<file path="src/rtl/ber_pkg.sv">
// Shared types and helpers for the BER window counter.
package ber_pkg;

    typedef enum logic [1:0] {IDLE, RUN, DRAIN, DONE} ber_state_t;

    // Width needed to hold a popcount of a w-bit word (0..w inclusive).
    function automatic int pcw(input int w);
        return $clog2(w + 1);
    endfunction

endpackage

</file>
<file path="src/rtl/ber_xor_popcount.sv">
// Combinational bit-error count of one word pair: popcount(a ^ b).
module ber_xor_popcount
    import ber_pkg::*;
#(
    parameter int W = 32
) (
    input  logic [W-1:0]       a,
    input  logic [W-1:0]       b,
    output logic [pcw(W)-1:0]  out
);

    localparam int PCW = pcw(W);

    logic [W-1:0] d;

    assign d = a ^ b;

    always_comb begin
        // NOTE: the default ahead of the loop keeps every path assigned, so no latch is inferred.
        out = '0;
        for (int i = 0; i < W; i++) begin
            out = out + PCW'(d[i]);
        end
    end

endmodule

</file>
<file path="src/rtl/ber_window_counter.sv">
// Windowed bit-error counter: two-stage popcount/accumulate over WIN_WORDS beats.
// Define BER_SAT_EN to make err_count saturate and drive a sticky overflow flag.
module ber_window_counter
    import ber_pkg::*;
#(
    parameter int W         = 32,
    parameter int WIN_WORDS = 1024,
    parameter int CW        = 32
) (
    input  logic                           clk,
    input  logic                           rst_n,
    input  logic                           start,
    input  logic                           in_valid,
    output logic                           in_ready,
    input  logic [W-1:0]                   tx_word,
    input  logic [W-1:0]                   rx_word,
    output logic [CW-1:0]                  err_count,
    output logic [$clog2(WIN_WORDS+1)-1:0] word_count,
    output logic                           busy,
    output logic                           done,
    output logic                           overflow
);

    localparam int PCW = pcw(W);
    localparam int WCW = $clog2(WIN_WORDS + 1);

    ber_state_t     state;
    logic [PCW-1:0] pc_d;
    logic [PCW-1:0] pc_q;
    logic           v_q;
    logic           restart;
    logic           accept;

    ber_xor_popcount #(.W(W)) u_popcount (
        .a   (tx_word),
        .b   (rx_word),
        .out (pc_d)
    );

    // A start during DRAIN is ignored so the final beat always lands.
    assign restart  = start && (state != DRAIN);
    assign in_ready = (state == RUN) && !start;
    assign accept   = in_valid && in_ready;
    assign busy     = (state == RUN) || (state == DRAIN);
    assign done     = (state == DONE);

`ifdef BER_SAT_EN
    logic [CW:0] sum;

    assign sum = {1'b0, err_count} + (CW+1)'(pc_q);
`else
    assign overflow = 1'b0;
`endif

    // NOTE: all state below uses non-blocking assignments so every register samples pre-edge values.
    always_ff @(posedge clk) begin
        if (!rst_n) begin
            state      <= IDLE;
            err_count  <= '0;
            word_count <= '0;
            pc_q       <= '0;
            v_q        <= 1'b0;
`ifdef BER_SAT_EN
            overflow   <= 1'b0;
`endif
        end else if (restart) begin
            state      <= RUN;
            err_count  <= '0;
            word_count <= '0;
            v_q        <= 1'b0;
`ifdef BER_SAT_EN
            overflow   <= 1'b0;
`endif
        end else begin
            if (v_q) begin
`ifdef BER_SAT_EN
                if (sum[CW]) begin
                    err_count <= '1;
                    overflow  <= 1'b1;
                end else begin
                    err_count <= sum[CW-1:0];
                end
`else
                err_count <= err_count + CW'(pc_q);
`endif
            end

            v_q <= accept;
            if (accept) begin
                pc_q       <= pc_d;
                word_count <= word_count + WCW'(1);
            end

            case (state)
                RUN:     if (accept && (word_count == WCW'(WIN_WORDS - 1))) state <= DRAIN;
                DRAIN:   state <= DONE;
                DONE:    state <= IDLE;
                default: state <= state;
            endcase
        end
    end

endmodule

</file>
<file path="config.mk">
export PLATFORM = ihp-sg13g2
export DESIGN_NAME = ber_window_counter
export DESIGN_NICKNAME = d
export VERILOG_FILES = /design/src/rtl/ber_pkg.sv /design/src/rtl/ber_xor_popcount.sv /design/src/rtl/ber_window_counter.sv
export SDC_FILE = /design/constraint.sdc
export NUM_CORES = 1
export LEC_CHECK = 0
export BUFFER_PORTS_ARGS = -buffer_cell sg13g2_buf_1
export CAP_MARGIN = 20
export CORE_AREA = 24 24 161 164
export DETAILED_ROUTE_END_ITERATION = 6
export DIE_AREA = 0 0 185 188
export GPL_ROUTABILITY_DRIVEN = 0
export MAX_ROUTING_LAYER = Metal4
export PLACE_DENSITY = 0.7
export SYNTH_ARGS = -nofsm -noshare
export SYNTH_HDL_FRONTEND = slang
export SYNTH_SLANG_ARGS = --single-unit
export TNS_END_PERCENT = 30
</file>
<file path="constraint.sdc">
create_clock -name clk -period 4.28 [get_ports clk]
set_input_delay 1.07 -clock clk [delete_from_list [all_inputs] [get_ports clk]]
set_output_delay 1.07 -clock clk [all_outputs]
set_load 0.1 [all_outputs]
</file>
<file path="ihp-sg13g2_excerpts/config.mk">
# From ihp-sg13g2/config.mk (excerpt)
# A value set with ?= is a default, which the design's own settings replace.
export DONT_USE_CELLS += \
sg13g2_lgcp_1 \
sg13g2_sighold \
sg13g2_slgcp_1 \
sg13g2_dfrbp_2
export IO_PLACER_V ?= Metal2
export IO_PLACER_H ?= Metal3
export CORE_MARGIN ?= 17.5
export PLACE_DENSITY ?= 0.65
export MIN_ROUTING_LAYER    ?= Metal2
export MAX_ROUTING_LAYER    ?= Metal5
</file>
<file path="ihp-sg13g2_excerpts/tech.lef">
# From ihp-sg13g2/lef/sg13g2_tech.lef (excerpt)
LAYER Metal1
  TYPE ROUTING ;
  DIRECTION HORIZONTAL ;
  PITCH 0.42 ;
  WIDTH 0.16 ;
END Metal1
LAYER Metal2
  TYPE ROUTING ;
  DIRECTION VERTICAL ;
  PITCH 0.48 ;
  WIDTH 0.20 ;
END Metal2
LAYER Metal3
  TYPE ROUTING ;
  DIRECTION HORIZONTAL ;
  PITCH 0.42 ;
  WIDTH 0.20 ;
END Metal3
LAYER Metal4
  TYPE ROUTING ;
  DIRECTION VERTICAL ;
  PITCH 0.48 ;
  WIDTH 0.20 ;
END Metal4
LAYER Metal5
  TYPE ROUTING ;
  DIRECTION HORIZONTAL ;
  PITCH 0.42 ;
  WIDTH 0.20 ;
END Metal5
# From ihp-sg13g2/lef/sg13g2_stdcell.lef (excerpt)
SITE CoreSite
  CLASS CORE ;
  SIZE 0.48 BY 3.78 ;
END CoreSite
</file>
<file path="ihp-sg13g2_excerpts/setRC.tcl">
# From ihp-sg13g2/setRC.tcl (excerpt)
# Resistance in kohm and capacitance in pF, per um of wire. Final timing uses extracted values instead.
set_layer_rc -layer Metal2 -resistance 2.53519E-03 -capacitance 1.69121E-04
set_layer_rc -layer Metal3 -resistance 1.54329E-03 -capacitance 1.82832E-04
set_layer_rc -layer Metal4 -resistance 6.31424E-04 -capacitance 1.66454E-04
set_layer_rc -layer Metal5 -resistance 6.84051E-04 -capacitance 8.57431E-05
set_wire_rc -signal -resistance 2.07259E-03 -capacitance 1.73072E-04
set_wire_rc -clock -resistance 2.48603E-03 -capacitance 1.44812E-04
</file>
<file path="ihp-sg13g2_excerpts/cells.lib">
/* Parts of the Liberty data used for synthesis and timing (excerpt, values as in the source). It
   holds, for a selection of cell families, the type with the most instances after synthesis (run
   1). Some cells of the worst setup path after synthesis (run 1) are included. Delay tables are
   given for some arcs of that path, cut to the rows and columns near its slews and loads. Of an
   arc's conditions, only those that set its delay on the path are kept. Everything else is left
   out. */
/* ihp-sg13g2/lib/sg13g2_stdcell_typ_1p20V_25C.lib */
library (sg13g2_stdcell_typ_1p20V_25C) {
  delay_model : table_lookup;
  capacitive_load_unit (1,pf);
  leakage_power_unit : "1pW";
  time_unit : "1ns";
  voltage_unit : "1V";
  nom_temperature : 25;
  nom_voltage : 1.2;
  operating_conditions (sg13g2_stdcell_typ_1p20V_25C) {
    process : 1;
    temperature : 25;
    voltage : 1.2;
  }
  lu_table_template (TIMING_DELAY_7x7ds1) {
    variable_1 : input_net_transition;
    variable_2 : total_output_net_capacitance;
  }
  cell (sg13g2_and2_1) {
    area : 9.072;
    pin (X) {
      direction : "output";
      function : "(A*B)";
      max_capacitance : 0.3;
      timing () {
        related_pin : "A";
        timing_sense : positive_unate;
        timing_type : combinational;
        cell_rise (TIMING_DELAY_7x7ds1) {
          index_1 ("0.0966, 0.174");
          index_2 ("0.001, 0.0234, 0.039");
          values ( \
            "0.0984872, 0.168245, 0.211872", \
            "0.119611, 0.190195, 0.234048" \
          );
        }
      }
    }
    pin (A) {
      direction : "input";
      capacitance : 0.00254256;
    }
    pin (B) {
      direction : "input";
      capacitance : 0.00253612;
    }
  }
  cell (sg13g2_dfrbpq_1) {
    area : 48.9888;
    cell_leakage_power : 510.516;
    pin (Q) {
      direction : "output";
      function : "IQ";
      max_capacitance : 0.3;
    }
    pin (CLK) {
      direction : "input";
      capacitance : 0.00276968;
    }
    pin (D) {
      direction : "input";
      capacitance : 0.00141962;
    }
    pin (RESET_B) {
      direction : "input";
      capacitance : 0.00508666;
    }
    ff (IQ,IQN) {
      clear : "RESET_B'";
      clocked_on : "CLK";
      next_state : "D";
    }
  }
  cell (sg13g2_mux2_2) {
    area : 19.9584;
    pin (X) {
      direction : "output";
      function : "(!S*A0)+(S*A1)";
      max_capacitance : 0.6;
      timing () {
        related_pin : "S";
        timing_sense : negative_unate;
        timing_type : combinational;
        when : "(A0 * !A1)";
        cell_fall (TIMING_DELAY_7x7ds1) {
          index_1 ("0.0966, 0.174");
          index_2 ("0.001, 0.0468");
          values ( \
            "0.193317, 0.272163", \
            "0.214624, 0.293276" \
          );
        }
      }
    }
    pin (A0) {
      direction : "input";
      capacitance : 0.00277208;
    }
    pin (A1) {
      direction : "input";
      capacitance : 0.00287527;
    }
    pin (S) {
      direction : "input";
      capacitance : 0.00504218;
    }
  }
  cell (sg13g2_nand4_1) {
    area : 10.8864;
    pin (Y) {
      direction : "output";
      function : "!(A*B*C*D)";
      max_capacitance : 0.3;
      timing () {
        related_pin : "D";
        timing_sense : negative_unate;
        timing_type : combinational;
        cell_fall (TIMING_DELAY_7x7ds1) {
          index_1 ("0.0186, 0.0966");
          index_2 ("0.001, 0.0234");
          values ( \
            "0.0829563, 0.26089", \
            "0.108794, 0.289985" \
          );
        }
      }
    }
    pin (A) {
      direction : "input";
      capacitance : 0.00287103;
    }
    pin (B) {
      direction : "input";
      capacitance : 0.00301034;
    }
    pin (C) {
      direction : "input";
      capacitance : 0.00302907;
    }
    pin (D) {
      direction : "input";
      capacitance : 0.00299934;
    }
  }
  cell (sg13g2_nor2_1) {
    area : 7.2576;
    cell_leakage_power : 82.9235;
    pin (Y) {
      direction : "output";
      function : "!(A+B)";
      max_capacitance : 0.3;
    }
    pin (A) {
      direction : "input";
      capacitance : 0.00304068;
    }
    pin (B) {
      direction : "input";
      capacitance : 0.00291906;
    }
  }
  cell (sg13g2_o21ai_1) {
    area : 9.072;
    pin (Y) {
      direction : "output";
      function : "!((A1+A2)*B1)";
      max_capacitance : 0.3;
      timing () {
        related_pin : "A1";
        timing_sense : negative_unate;
        timing_type : combinational;
        cell_rise (TIMING_DELAY_7x7ds1) {
          index_1 ("0.0186, 0.0966, 0.174");
          index_2 ("0.001, 0.0234, 0.039");
          values ( \
            "0.0668415, 0.223627, 0.330984", \
            "0.0953483, 0.256032, 0.363672", \
            "0.113884, 0.283765, 0.391799" \
          );
        }
      }
    }
    pin (A1) {
      direction : "input";
      capacitance : 0.00337155;
    }
    pin (A2) {
      direction : "input";
      capacitance : 0.0033406;
    }
    pin (B1) {
      direction : "input";
      capacitance : 0.00320963;
    }
  }
  cell (sg13g2_xnor2_1) {
    area : 14.5152;
    cell_leakage_power : 194.767;
    pin (Y) {
      direction : "output";
      function : "!(A^B)";
      max_capacitance : 0.3;
    }
    pin (A) {
      direction : "input";
      capacitance : 0.00562179;
    }
    pin (B) {
      direction : "input";
      capacitance : 0.00508831;
    }
  }
}
</file>
=== The excerpt's cells in the synthesized netlist (run 1) ===
{| class="wikitable"
|+ Cells by type
! cell type !! number !! area of all instances (um2)
|-
| xnor2_1 || 86 || 1248.3
|-
| nor2_1 || 81 || 587.9
|-
| dfrbpq_1 || 52 || 2547.4
|-
| o21ai_1 || 21 || 190.5
|-
| and2_1 || 17 || 154.2
|-
| nand4_1 || 12 || 130.6
|-
| mux2_2 || 1 || 20.0
|-
| types not in the excerpt (27) || 242 || 2494.6
|-
| total || 512 || 7373.5
|}

=== Worst setup path after synthesis (run 1), arc by arc ===
Ideal clock, no wire load.

* Path kind: in2reg
* Arrival at the input port: 1.0700 ns

{| class="wikitable"
|+ Arc by arc
! cell type !! pins !! edge in and out !! input slew (ns) !! fanout !! load (pF) !! arc delay (ns)
|-
| xor2_1 || B -> X || rise -> rise || 0.0000 || 3 || 0.0116 || 0.1282
|-
| xnor2_1 || A -> Y || rise -> rise || 0.1234 || 3 || 0.0153 || 0.1775
|-
| mux2_1 || S -> X || rise -> fall || 0.1638 || 2 || 0.0058 || 0.2045
|-
| o21ai_1 || A1 -> Y || fall -> rise || 0.0435 || 3 || 0.0084 || 0.1285
|-
| and2_1 || A -> X || rise -> rise || 0.1211 || 1 || 0.0058 || 0.1202
|-
| xor2_1 || A -> X || rise -> rise || 0.0404 || 4 || 0.0179 || 0.1827
|-
| xnor2_1 || A -> Y || rise -> rise || 0.1744 || 4 || 0.0142 || 0.1856
|-
| mux2_2 || S -> X || rise -> fall || 0.1563 || 1 || 0.0058 || 0.2180
|-
| nor4_2 || A -> Y || fall -> rise || 0.0412 || 9 || 0.0268 || 0.2736
|-
| o21ai_1 || B1 -> Y || rise -> fall || 0.2831 || 3 || 0.0086 || 0.1275
|-
| nand3_1 || C -> Y || fall -> rise || 0.1039 || 1 || 0.0031 || 0.0709
|-
| nand4_1 || D -> Y || rise -> fall || 0.0492 || 4 || 0.0113 || 0.1759
|-
| or2_1 || A -> X || fall -> fall || 0.1605 || 1 || 0.0030 || 0.1449
|-
| a221oi_1 || B2 -> Y || fall -> rise || 0.0303 || 1 || 0.0014 || 0.1153
|}

* Data arrival time: 3.3234 ns
* Required time: 4.1420 ns
* Slack: 0.8186 ns

==> results of run 1 <==
-- where the power goes --
| group | internal (W) | switching, W |
|---|---|---|
| clock network | 0.0000804 | 0.000103 |
| registers | 0.000679 | 0.0000128 |
| logic | 0.000467 | 0.000682 |
| total | 0.00123 | 0.000798 |
-- placed cells by master (no fill, tap or decap), types with 5 or more instances in the layout --
master / count
xnor2_1: 86
inv_1: 17
buf_1: 123
nor2_1: 81
and2_1: 17
nand2_1: 49
a21oi_1: 23
a22oi_1: 5
dfrbpq_1: 52
a21o_1: 13
tiehi: 52
nor3_1: 11
or3_1: 5
buf_4: 9
a221oi_1: 5
xor2_1: 43
nand3_1: 23
o21ai_1: 21
nand2b_1: 8
nand4_1: 12
-- sequential cells by signal (all words and copies together) (netlist names) --
register	cells
word_count	11
err_count	32
state	2
pc_q	6
v_q	1
-- critical path: cells and delay by family --
| kind | cells | cell delay, ns |
|---|---|---|
| AO/OA/AOI/OAI | 3 | 0.41 |
| XOR/XNOR | 4 | 0.82 |
| buffers and inverters | 1 | 0.06 |
| multiplexers | 2 | 0.45 |
| AND/OR/NAND/NOR | 5 | 0.74 |
-- per-layer routing --
metal,GRT usage,vias to the layer above,share of wire,wire length [um]
Metal5,-,-,0,0
Metal4,0,0,0.013,181
Metal2,0.148,1550,0.58,8290
Metal1,-,2032,-,-
Metal3,0.0830,46,0.41,5900
-- area by class of cell --
cell class              count  area, um^2
clock buffers               9         131
clock inverters             4        21.8
fillers                  1142        9970
inverters                  13        70.8
multi-input cells         428        4600
flip-flops and latches     52        2550
tie cells                  53         385
repair buffers            123         893
-- cells by family after synthesis --
logic type | synth area share
AO/OA/AOI/OAI | 0.0957
other | 0.00197
buffers and inverters | 0.0285
XOR/XNOR | 0.254
AND/OR/NAND/NOR | 0.267
flip-flops | 0.345
multiplexers | 0.00763
-- path summary, 6_finish.rpt --
path                       from            end  depth (start not counted)
setup / recovery     tx_word[8]        pc_q[4]                         15
hold / removal    err_count[31]  err_count[31]                          2
setup reg to reg   err_count[0]  err_count[31]                         14
hold reg to reg   err_count[31]  err_count[31]                          2
-- stage by stage --
step | hold WS [ns] | utilization | setup slack [ns]
global route | 0.347 | 0.465 | 0.497
finish | 0.327 | 0.465 | 0.796
detailed placement | 0.319 | 0.456 | 0.582
CTS | 0.333 | 0.465 | 0.822
global placement | 0.299 | 0.456 | 0.650
floorplan | 0.300 | - | 0.819
==> metrics.yaml, run 1 <==
status: "finished, final reports clean"
numPortBuffers: 113
report.power.total_w: 0.00202
stdcell_count: 682
finalNetCount: 748
synth.cell_area_um2: 7370
post_cts_resized: 0
routed_wire_length_per_instance_um: 21.1
critical_path_peak_fanout: 4
number_of_buffers_added_by_the_clock_tree_synthesis_step: 9
holdCritPathClass: "register to register"
tritoncts: "done"
die_width_um: 185
tightestPinTransition_ns: 0.446
postPlaceCellArea_um2: 8500
max-slew-margin-rel: 0.822
power.density_nw_per_um2: 234
ctsRootBufferMaster: "buf_4"
coreArea_um2: 18600
power.static_leakage_nw: 650
drc: 0
first_global_vias: 3764
global_route.overflow_total: 0
layout_min_cycle_time_ns: 3.48
maxClockFrequency_mhz: 287
power.ir.vdd_worst_uv: 4200
synth_cell_type_count: 34
yosysWarningCount: 1
grt_util_all_layers: 0.0775
cts_max_level: 3
timing.setup.critical_path_class: "input pin to register"
place_inst: 669
postSynthAreaPerCell_um2: 14.4
tap-cell-count: 0
timing.critical_path.to_type: "register"
cts.path.max_buffers: 2
initialDrtViolationCount: 191
synth_top_cell_area_share: 0.345
timing.final.crit_share: 0.814
cts-hold-fix-buffers: 0
clk_latency_ns: 0.23
die-area_um2: 34800
start_util: 0.396
number_of_antenna_violations_at_the_first_check_in_global_routing: 0
grt_first_pass_wirelength_mm: 23.1
drv_fanout: 0
fraction_of_final_layout_cells_sized_beyond_drive_strength_1: 0.0235
required_ns: 4.37
synth_top_flop_cell: "dfrbpq_1"
finalSetupViolations: 0
insertedDiodeCount: 0
worstSetupStartpointType: "input pin"
final_hpwl_dp_mm: 12.5
synth.largest_area_cell: "dfrbpq_1"
fp.dieH_um: 188
synth_area_leaders: "dfrbpq_1 35%, xnor2_1 17%, xor2_1 8.5%, nor2_1 8.0%, nand2_1 4.8%"
final_max_slew_viol_count: 0
setup_tns_after_final_layout_ns: 0
worst_setup_hold_path_clk_slew_ns: 0.05
drt_pass1_iterations: 4
netlist_top_cells_count: "86 x xnor2_1, 81 x nor2_1, 52 x dfrbpq_1, 49 x nand2_1, 43 x xor2_1"
report.final.hold_viol_count: 0
areaGrowthSynthToFinish_pct: 17.3
pin_count_of_the_biggest_net_entering_global_routing: 9
syn_inst: 512
ant_nets: 0
fin_worst_skew_ns: 0.00274
synth.ff_latch_count: 52
io_pins: 115
peak_per_stage_delay_on_the_critical_path_ns: 0.23
yosysMostFrequentCell: "xnor2_1"
cp_cell_sequence: "buf_1 -> xor2_1 -> xnor2_1 -> mux2_1 -> o21ai_1 -> and2_1 -> xor2_1 -> xnor2_1 -> mux2_2 -> nor4_2 -> o21ai_1 -> nand3_1 -> nand4_1 -> or2_1 -> a221oi_1"
seq_area_frac_synth: 0.345
crit_slowest_cell: "xnor2_1"
drv_cap: 0
setup_repair_after_global_routing_missed_its_margin: "no"
worstPathArrival_ns: 3.57
tritoncts_num_sinks: 52
core.rowCount: 36
detailroute.via_count: 3628
post-route-cell-area_um2: 8650
route.final.wire_length_mm: 14.4
rrSetupSlack_ns: 1.11
vias_per_cell: 5.32
cts.repair_timing.setup_buffer_count: 0
Note: power is estimated with default switching activity, not from simulation.
==> inputs of run 2 (changes only) <==
--- a/config.mk
+++ b/config.mk
@@ -12,7 +12,7 @@
 export DIE_AREA = 0 0 185 188
 export GPL_ROUTABILITY_DRIVEN = 0
 export MAX_ROUTING_LAYER = Metal4
-export PLACE_DENSITY = 0.7
+export PLACE_DENSITY = 0.72
 export SYNTH_ARGS = -nofsm -noshare
 export SYNTH_HDL_FRONTEND = slang
 export SYNTH_SLANG_ARGS = --single-unit
==> constraint.sdc (replaced) <==
create_clock -name clk -period 3.2 [get_ports clk]
set_input_delay 0.8 -clock clk [delete_from_list [all_inputs] [get_ports clk]]
set_output_delay 0.8 -clock clk [all_outputs]
set_load 0.1 [all_outputs]
==> run 2 against run 1 <==
Via count grew 4.6%. Critical path depth grew 5. Flip-flop and latch count is the same. Register-to-register slack lost 0.73 ns. Setup slack lost 0.66 ns. Largest power group unchanged. Critical endpoint unchanged. Combinational power grew 63%. Clock power grew 33%.
==> metrics.yaml, run 2 (same netlist as run 1, synthesis figures left out) <==
final_max_slew_viol_count: 0  # unchanged
finalSetupViolations: 0  # unchanged
drv_fanout: 0  # unchanged
tritoncts_num_sinks: 52  # unchanged
most_used_cells_in_the_layout_excluding_fill_and_tap_cells: "159 x buf_1, 86 x xnor2_1, 81 x nor2_1"
cts-hold-fix-buffers: 0  # unchanged
report.final.hold_viol_count: 0  # unchanged
p_sw_w: 0.00119  # +49%
clock_power_share: 0.081  # -0.010
start_util: 0.396  # unchanged
cts.path.max_buffers: 2  # unchanged
largestRegisters: "err_count x32, word_count x11, pc_q x6"
routed_wire_length_per_instance_um: 20.8  # -1.3%
worstSetupStartpointType: "input pin"
drt_pass1_iterations: 4  # unchanged
status: "finished, final reports clean"
power.ir.vdd_worst_uv: 6920  # +65%
tap-cell-count: 0  # unchanged
timing.setup.critical_path_class: "input pin to register"
number_of_buffers_added_by_the_clock_tree_synthesis_step: 9  # unchanged
first_global_vias: 3888  # +3.3%
worstPathArrival_ns: 3.17  # -0.40 ns
grt_first_pass_wirelength_mm: 23.8  # +3.1%
min-delay-start: "err_count[31]"
power.density_nw_per_um2: 338  # +44%
post-route-cell-area_um2: 9000  # +4.0%
holdCritPathClass: "register to register"
fraction_of_final_layout_cells_sized_beyond_drive_strength_1: 0.0359  # +0.0124
route.layer.metal2.wl_mm: 8.72  # +5.2%
finalNetCount: 791  # +5.7%
internal_power_w: 0.00185  # +51%
ctsRootBufferMaster: "buf_4"
tritoncts: "done"
core.rowCount: 36  # unchanged
die_width_um: 185  # unchanged
most_flop_heavy_register: "err_count"
vias_per_cell: 5.23  # -1.6%
pin_count_of_the_biggest_net_entering_global_routing: 9  # unchanged
maxClockFrequency_mhz: 326
commonest_non_fill_non_tap_cell_in_the_layout: "buf_1"
power_switching_share: 0.391  # -0.00351
initialDrtViolationCount: 146  # -24%
critical_path.reg2reg.startpoint: "pc_q[0]"
fin_worst_skew_ns: 0.00434  # +0.00159 ns
cts_max_level: 3  # unchanged
worst_setup_hold_path_clk_slew_ns: 0.05  # about the same
areaGrowthSynthToFinish_pct: 22.0
whs_path_depth: 2  # unchanged
ant_nets: 0  # unchanged
setup_repair_after_global_routing_missed_its_margin: "yes"
critical_path_peak_fanout: 6  # +2
critical_path.startpoint: "rx_word[8]"
rrSetupSlack_ns: 0.38  # -0.73 ns
tightestPinTransition_ns: 0.445  # -0.00138 ns
pwr-share-seq: 0.304  # -0.037
detailroute.via_count: 3794  # +4.6%
postPlaceCellArea_um2: 8690  # +2.2%
clk_latency_ns: 0.23  # about the same
drc: 0  # unchanged
insertedDiodeCount: 0  # unchanged
required_ns: 3.31  # -1.06 ns
setup_tns_after_final_layout_ns: 0  # unchanged
fp.dieH_um: 188  # unchanged
layout_min_cycle_time_ns: 3.07
route.final.wire_length_mm: 15.1  # +4.9%
coreArea_um2: 18600  # unchanged
timing.critical_path.to_type: "register"
fillCellCount: 1115  # -2.4%
rr_endpoint: "err_count[31]"
largest_reg_flops: 32  # unchanged
final_hpwl_dp_mm: 12.9  # +3.2%
io_pins: 115  # unchanged
timing.final.crit_share: 0.959
combPwrFrac: 0.615  # +0.048
report.power.total_w: 0.00304  # +50%
number_of_antenna_violations_at_the_first_check_in_global_routing: 0  # unchanged
drv_cap: 0  # unchanged
power.static_leakage_nw: 633  # -2.7%
global_route.overflow_total: 0  # unchanged
worst_hold_path.endpoint: "err_count[31]"
grt_util_all_layers: 0.0802  # +0.00276
max-slew-margin-rel: 0.823  # about the same
die-area_um2: 34800  # unchanged
dr_wl_metal4_um: 278  # +54%
metal3_wirelength_mm: 6.08  # +3.0%
rr_worst_depth: 14  # unchanged
numPortBuffers: 113  # unchanged
-- run 2: worst max path at each step --
stage                          to
after global placement    pc_q[4]
after global routing      pc_q[3]
after CTS                 pc_q[3]
final                     pc_q[4]
after floorplan           pc_q[4]
after detailed placement  pc_q[3]
-- run 2: power by group through the flow --
stage          logic [W]  registers [W]  clock network [W]
3_3_place_gp     0.00157       0.000936                  0
2_1_floorplan    0.00133       0.000935                  0
3_5_place_dp     0.00163       0.000938                  0
4_1_cts          0.00164       0.000924           0.000259
6_report         0.00187       0.000924           0.000245
5_1_grt          0.00208       0.000926           0.000280
-- run 2: repair_timing --
item | 4_1_cts | 5_1_grt
endpoints found under the hold margin | 0 | 0
gates resized for setup | 0 | 7
endpoints found under the setup margin | 0 | 6
setup buffers | 0 | 17
-- run 2: cell type report --
type	count	area, um^2	area share
Timing Repair Buffer	166	1220	0.135
Multi-Input combinational cell	428	4630	0.514
Clock inverter	4	21.8	0.00242
Tie cell	53	385	0.0427
Clock buffer	9	131	0.0145
Inverter	13	70.8	0.00786
Sequential cell	52	2550	0.283
-- run 2: layer usage --
metal,vias up,global-route usage,part of all wire
Metal2,1617,0.155,0.58
Metal1,2111,-,-
Metal4,0,0,0.018
Metal3,66,0.0848,0.40
Metal5,-,-,0
-- run 2: stage by stage --
step	hold slack [ns]	utilization	instances	setup slack [ns]
3_3_place_gp	0.298	0.467	695	0.0127
6_report	0.327	0.483	725	0.132
3_5_place_dp	0.313	0.467	695	-0.0762
2_1_floorplan	0.300	-	563	0.00865
5_1_grt	0.347	0.483	725	-0.0506
4_1_cts	0.328	0.475	708	0.152
-- run 2: critical path: stages --
cell,delay (ns)
buf_1,0.06
xor2_1,0.14
xnor2_1,0.18
buf_1,0.12
xnor2_1,0.08
o21ai_1,0.16
buf_1,0.11
a21oi_1,0.08
and2_1,0.10
nor4_2,0.14
buf_2,0.12
xnor2_1,0.10
xnor2_1,0.13
or3_1,0.24
buf_1,0.10
nand3_1,0.05
nand4_1,0.12
buf_2,0.11
nor4_1,0.18
a221oi_1,0.07
==> inputs of run 3 (changes only) <==
--- a/config.mk
+++ b/config.mk
@@ -5,14 +5,14 @@
 export SDC_FILE = /design/constraint.sdc
 export NUM_CORES = 1
 export LEC_CHECK = 0
-export BUFFER_PORTS_ARGS = -buffer_cell sg13g2_buf_1
 export CAP_MARGIN = 20
 export CORE_AREA = 24 24 161 164
 export DETAILED_ROUTE_END_ITERATION = 6
 export DIE_AREA = 0 0 185 188
+export DONT_BUFFER_PORTS = 1
 export GPL_ROUTABILITY_DRIVEN = 0
 export MAX_ROUTING_LAYER = Metal4
-export PLACE_DENSITY = 0.72
+export PLACE_DENSITY = 0.65
 export SYNTH_ARGS = -nofsm -noshare
 export SYNTH_HDL_FRONTEND = slang
 export SYNTH_SLANG_ARGS = --single-unit
==> run 3 against run 2 <==
Cell count is 18% lower. Combinational power is 16% lower. Register-to-register slack worse by 0.05 ns. Via count is 12% lower. Design area is 11% lower. Critical path depth is 5 lower. Core utilization is 5.2 points lower. Routed wire length is 9.7% lower. Count of clock-buffer cells in the layout stayed put. Global-route usage is 0.79 points lower.
==> metrics.yaml, run 3 (same netlist as run 1, synthesis figures left out) <==
areaGrowthSynthToFinish_pct: 9.01
numPortBuffers: 0  # -100%
cts-hold-fix-buffers: 0  # unchanged
min-delay-start: "pc_q[5]"
maxClockFrequency_mhz: 333  # +2.2%
report.power.total_w: 0.00276  # -9.3%
rr_endpoint: "err_count[31]"
drc: 0  # unchanged
power.density_nw_per_um2: 343  # +1.5%
final_hpwl_dp_mm: 11.6  # -9.9%
power.ir.vdd_worst_uv: 5660  # -18%
timing.final.crit_share: 0.938  # -0.0205
core.rowCount: 36  # unchanged
required_ns: 3.31  # about the same
fin_worst_skew_ns: 0.00697  # +0.00263 ns
final_max_slew_viol_count: 0  # unchanged
coreArea_um2: 18600  # unchanged
fraction_of_final_layout_cells_sized_beyond_drive_strength_1: 0.0337  # -0.00219
timing.critical_path.to_type: "register"
drv_cap: 0  # unchanged
rr_worst_depth: 15  # +1
finalNetCount: 660  # -17%
global_route.overflow_total: 0  # unchanged
holdCritPathClass: "register to register"
setup_repair_after_global_routing_missed_its_margin: "yes"
die_width_um: 185  # unchanged
worstPathArrival_ns: 3.11  # -0.06 ns
peak_per_stage_delay_on_the_critical_path_ns: 0.25  # about the same
most_flop_heavy_register: "err_count"
whs_path_depth: 2  # unchanged
layout.area.seq_um2: 2550  # unchanged
tritoncts_num_sinks: 52  # unchanged
worst_setup_hold_path_clk_slew_ns: 0.05  # about the same
rrSetupSlack_ns: 0.33  # -0.05 ns
max-slew-margin-rel: 0.762  # -0.0608
critical-path-top-delay-family: "compound AO/OA/AOI/OAI gates"
grt_first_pass_wirelength_mm: 21.2  # -11%
tightestPinTransition_ns: 0.597  # +0.152 ns
status: "finished, final reports clean"
drt_pass1_iterations: 4  # unchanged
cp_cell_sequence: "xor2_1 -> xnor2_1 -> mux2_1 -> o21ai_1 -> and2_1 -> xor2_1 -> o21ai_1 -> a22oi_1 -> a221oi_1 -> o21ai_1 -> buf_2 -> nand3_1 -> a221oi_1 -> nand4_1 -> nand3_1"
worst_hold_path.endpoint: "pc_q[5]"
route.final.wire_length_mm: 13.6  # -9.7%
cp_num_cells: 15  # -25%
clk_latency_ns: 0.23  # about the same
finalSetupViolations: 0  # unchanged
drv_fanout: 0  # unchanged
report.final.hold_viol_count: 0  # unchanged
worstSetupStartpointType: "input pin"
critical_path_peak_fanout: 5  # -1
detailroute.via_count: 3330  # -12%
dpl_worst_slack_ns: -0.0492  # +0.0269 ns
cts.path.max_buffers: 2  # unchanged
timing.setup.critical_path_class: "input pin to register"
timing.critical_path.buf_inv: 1  # -5
tap-cell-count: 0  # unchanged
critPathMostFrequentCell: "o21ai_1"
number_of_buffers_added_by_the_clock_tree_synthesis_step: 9  # unchanged
crit_slowest_cell: "o21ai_1"
ctsRootBufferMaster: "buf_4"
fp.dieH_um: 188  # unchanged
routed_wire_length_per_instance_um: 22.9  # +10%
most_used_cells_in_the_layout_excluding_fill_and_tap_cells: "86 x xnor2_1, 81 x nor2_1, 52 x dfrbpq_1, 52 x tiehi, 49 x nand2_1"
die-area_um2: 34800  # unchanged
number_of_antenna_violations_at_the_first_check_in_global_routing: 0  # unchanged
layout_min_cycle_time_ns: 3.00  # -0.0656 ns
first_global_vias: 3479  # -11%
io_pins: 115  # unchanged
critical_path.reg2reg.startpoint: "pc_q[1]"
multi_input_comb_area_um2: 4620  # -0.16%
initialDrtViolationCount: 125  # -14%
vias_per_cell: 5.61  # +7.1%
worst_slack_ns: 0.198  # +0.0656 ns
power.static_leakage_nw: 686  # +8.5%
largest_reg_flops: 32  # unchanged
tritoncts: "done"
cts_max_level: 3  # unchanged
largestRegisters: "err_count x32, word_count x11, pc_q x6"
fillCellCount: 1156  # +3.7%
start_util: 0.396  # unchanged
insertedDiodeCount: 0  # unchanged
ant_nets: 0  # unchanged
commonest_non_fill_non_tap_cell_in_the_layout: "xnor2_1"
pin_count_of_the_biggest_net_entering_global_routing: 9  # unchanged
grt_util_all_layers: 0.0723  # -0.00792
==> run 3: changes by cell type in the layout (fill, tap and decap cells not counted), sizes merged <==
| cell | previous run | this run |
|---|---|---|
| buf | 175 | 44 |
==> run 3: report_power, final <==
part / internal, W / switching [W]
clock: 0.000108 / 0.000142
sequential: 0.000908 / 0.0000171
combinational: 0.000649 / 0.000932
total: 0.00166 / 0.00109
==> run 3: worst max-delay path by stage <==
stage / slack [ns] / from / to
floorplan: 0.009 / rx_word[10] / pc_q[4]
global placement: 0.02 / rx_word[10] / pc_q[3]
detailed placement: -0.05 / rx_word[10] / pc_q[3]
CTS: 0.05 / pc_q[0] / err_count[31]
global route: -0.05 / rx_word[10] / pc_q[3]
finish: 0.20 / rx_word[8] / pc_q[3]
==> run 3: metal layers <==
layer,global-route usage,vias to the layer above,wire length (um)
Metal3,0.0825,43,5850
Metal2,0.132,1430,7610
Metal1,-,1857,-
Metal4,0,0,159
Metal5,-,-,0
==> run 3: worst reg2reg max path, stage by stage, from the launching register on <==
cell and delay (ns):
dfrbpq_1 0.23, a22oi_1 0.09, or3_1 0.17, a21oi_1 0.11
a221oi_1 0.07, nor3_1 0.13, o21ai_1 0.17, nor4_2 0.24
nand4_1 0.30, nor4_2 0.22, nand4_1 0.16, buf_4 0.13
nor4_2 0.21, nand4_1 0.27, or3_1 0.20, a21oi_1 0.07
==> run 3: area by class of cell <==
class                      instances  share of cell area
sequential                        52               0.317
clock inverter                     4             0.00271
tie                               53              0.0479
clock buffer                       9              0.0163
inverter                          13             0.00880
timing repair buffer              35              0.0327
multi-input combinational        428               0.575
==> run 3: metrics by stage <==
stage / setup TNS, ns / instances / instance area (um^2) / hold slack [ns] / utilization
global route: -0.120 / 594 / 8040 / 0.367 / 0.432
detailed placement: -0.0695 / 579 / 7840 / 0.336 / 0.421
global placement: 0 / 579 / 7840 / 0.322 / 0.421
finish: 0 / 594 / 8040 / 0.340 / 0.432
CTS: 0 / 592 / 8000 / 0.350 / 0.430
floorplan: 0 / 563 / 7740 / 0.300 / -
==> run 3: repair_timing <==
action	CTS	global route
setup buffers	0	2
resized for setup	0	3
hold endpoints to repair	0	0
setup endpoints to repair	0	12
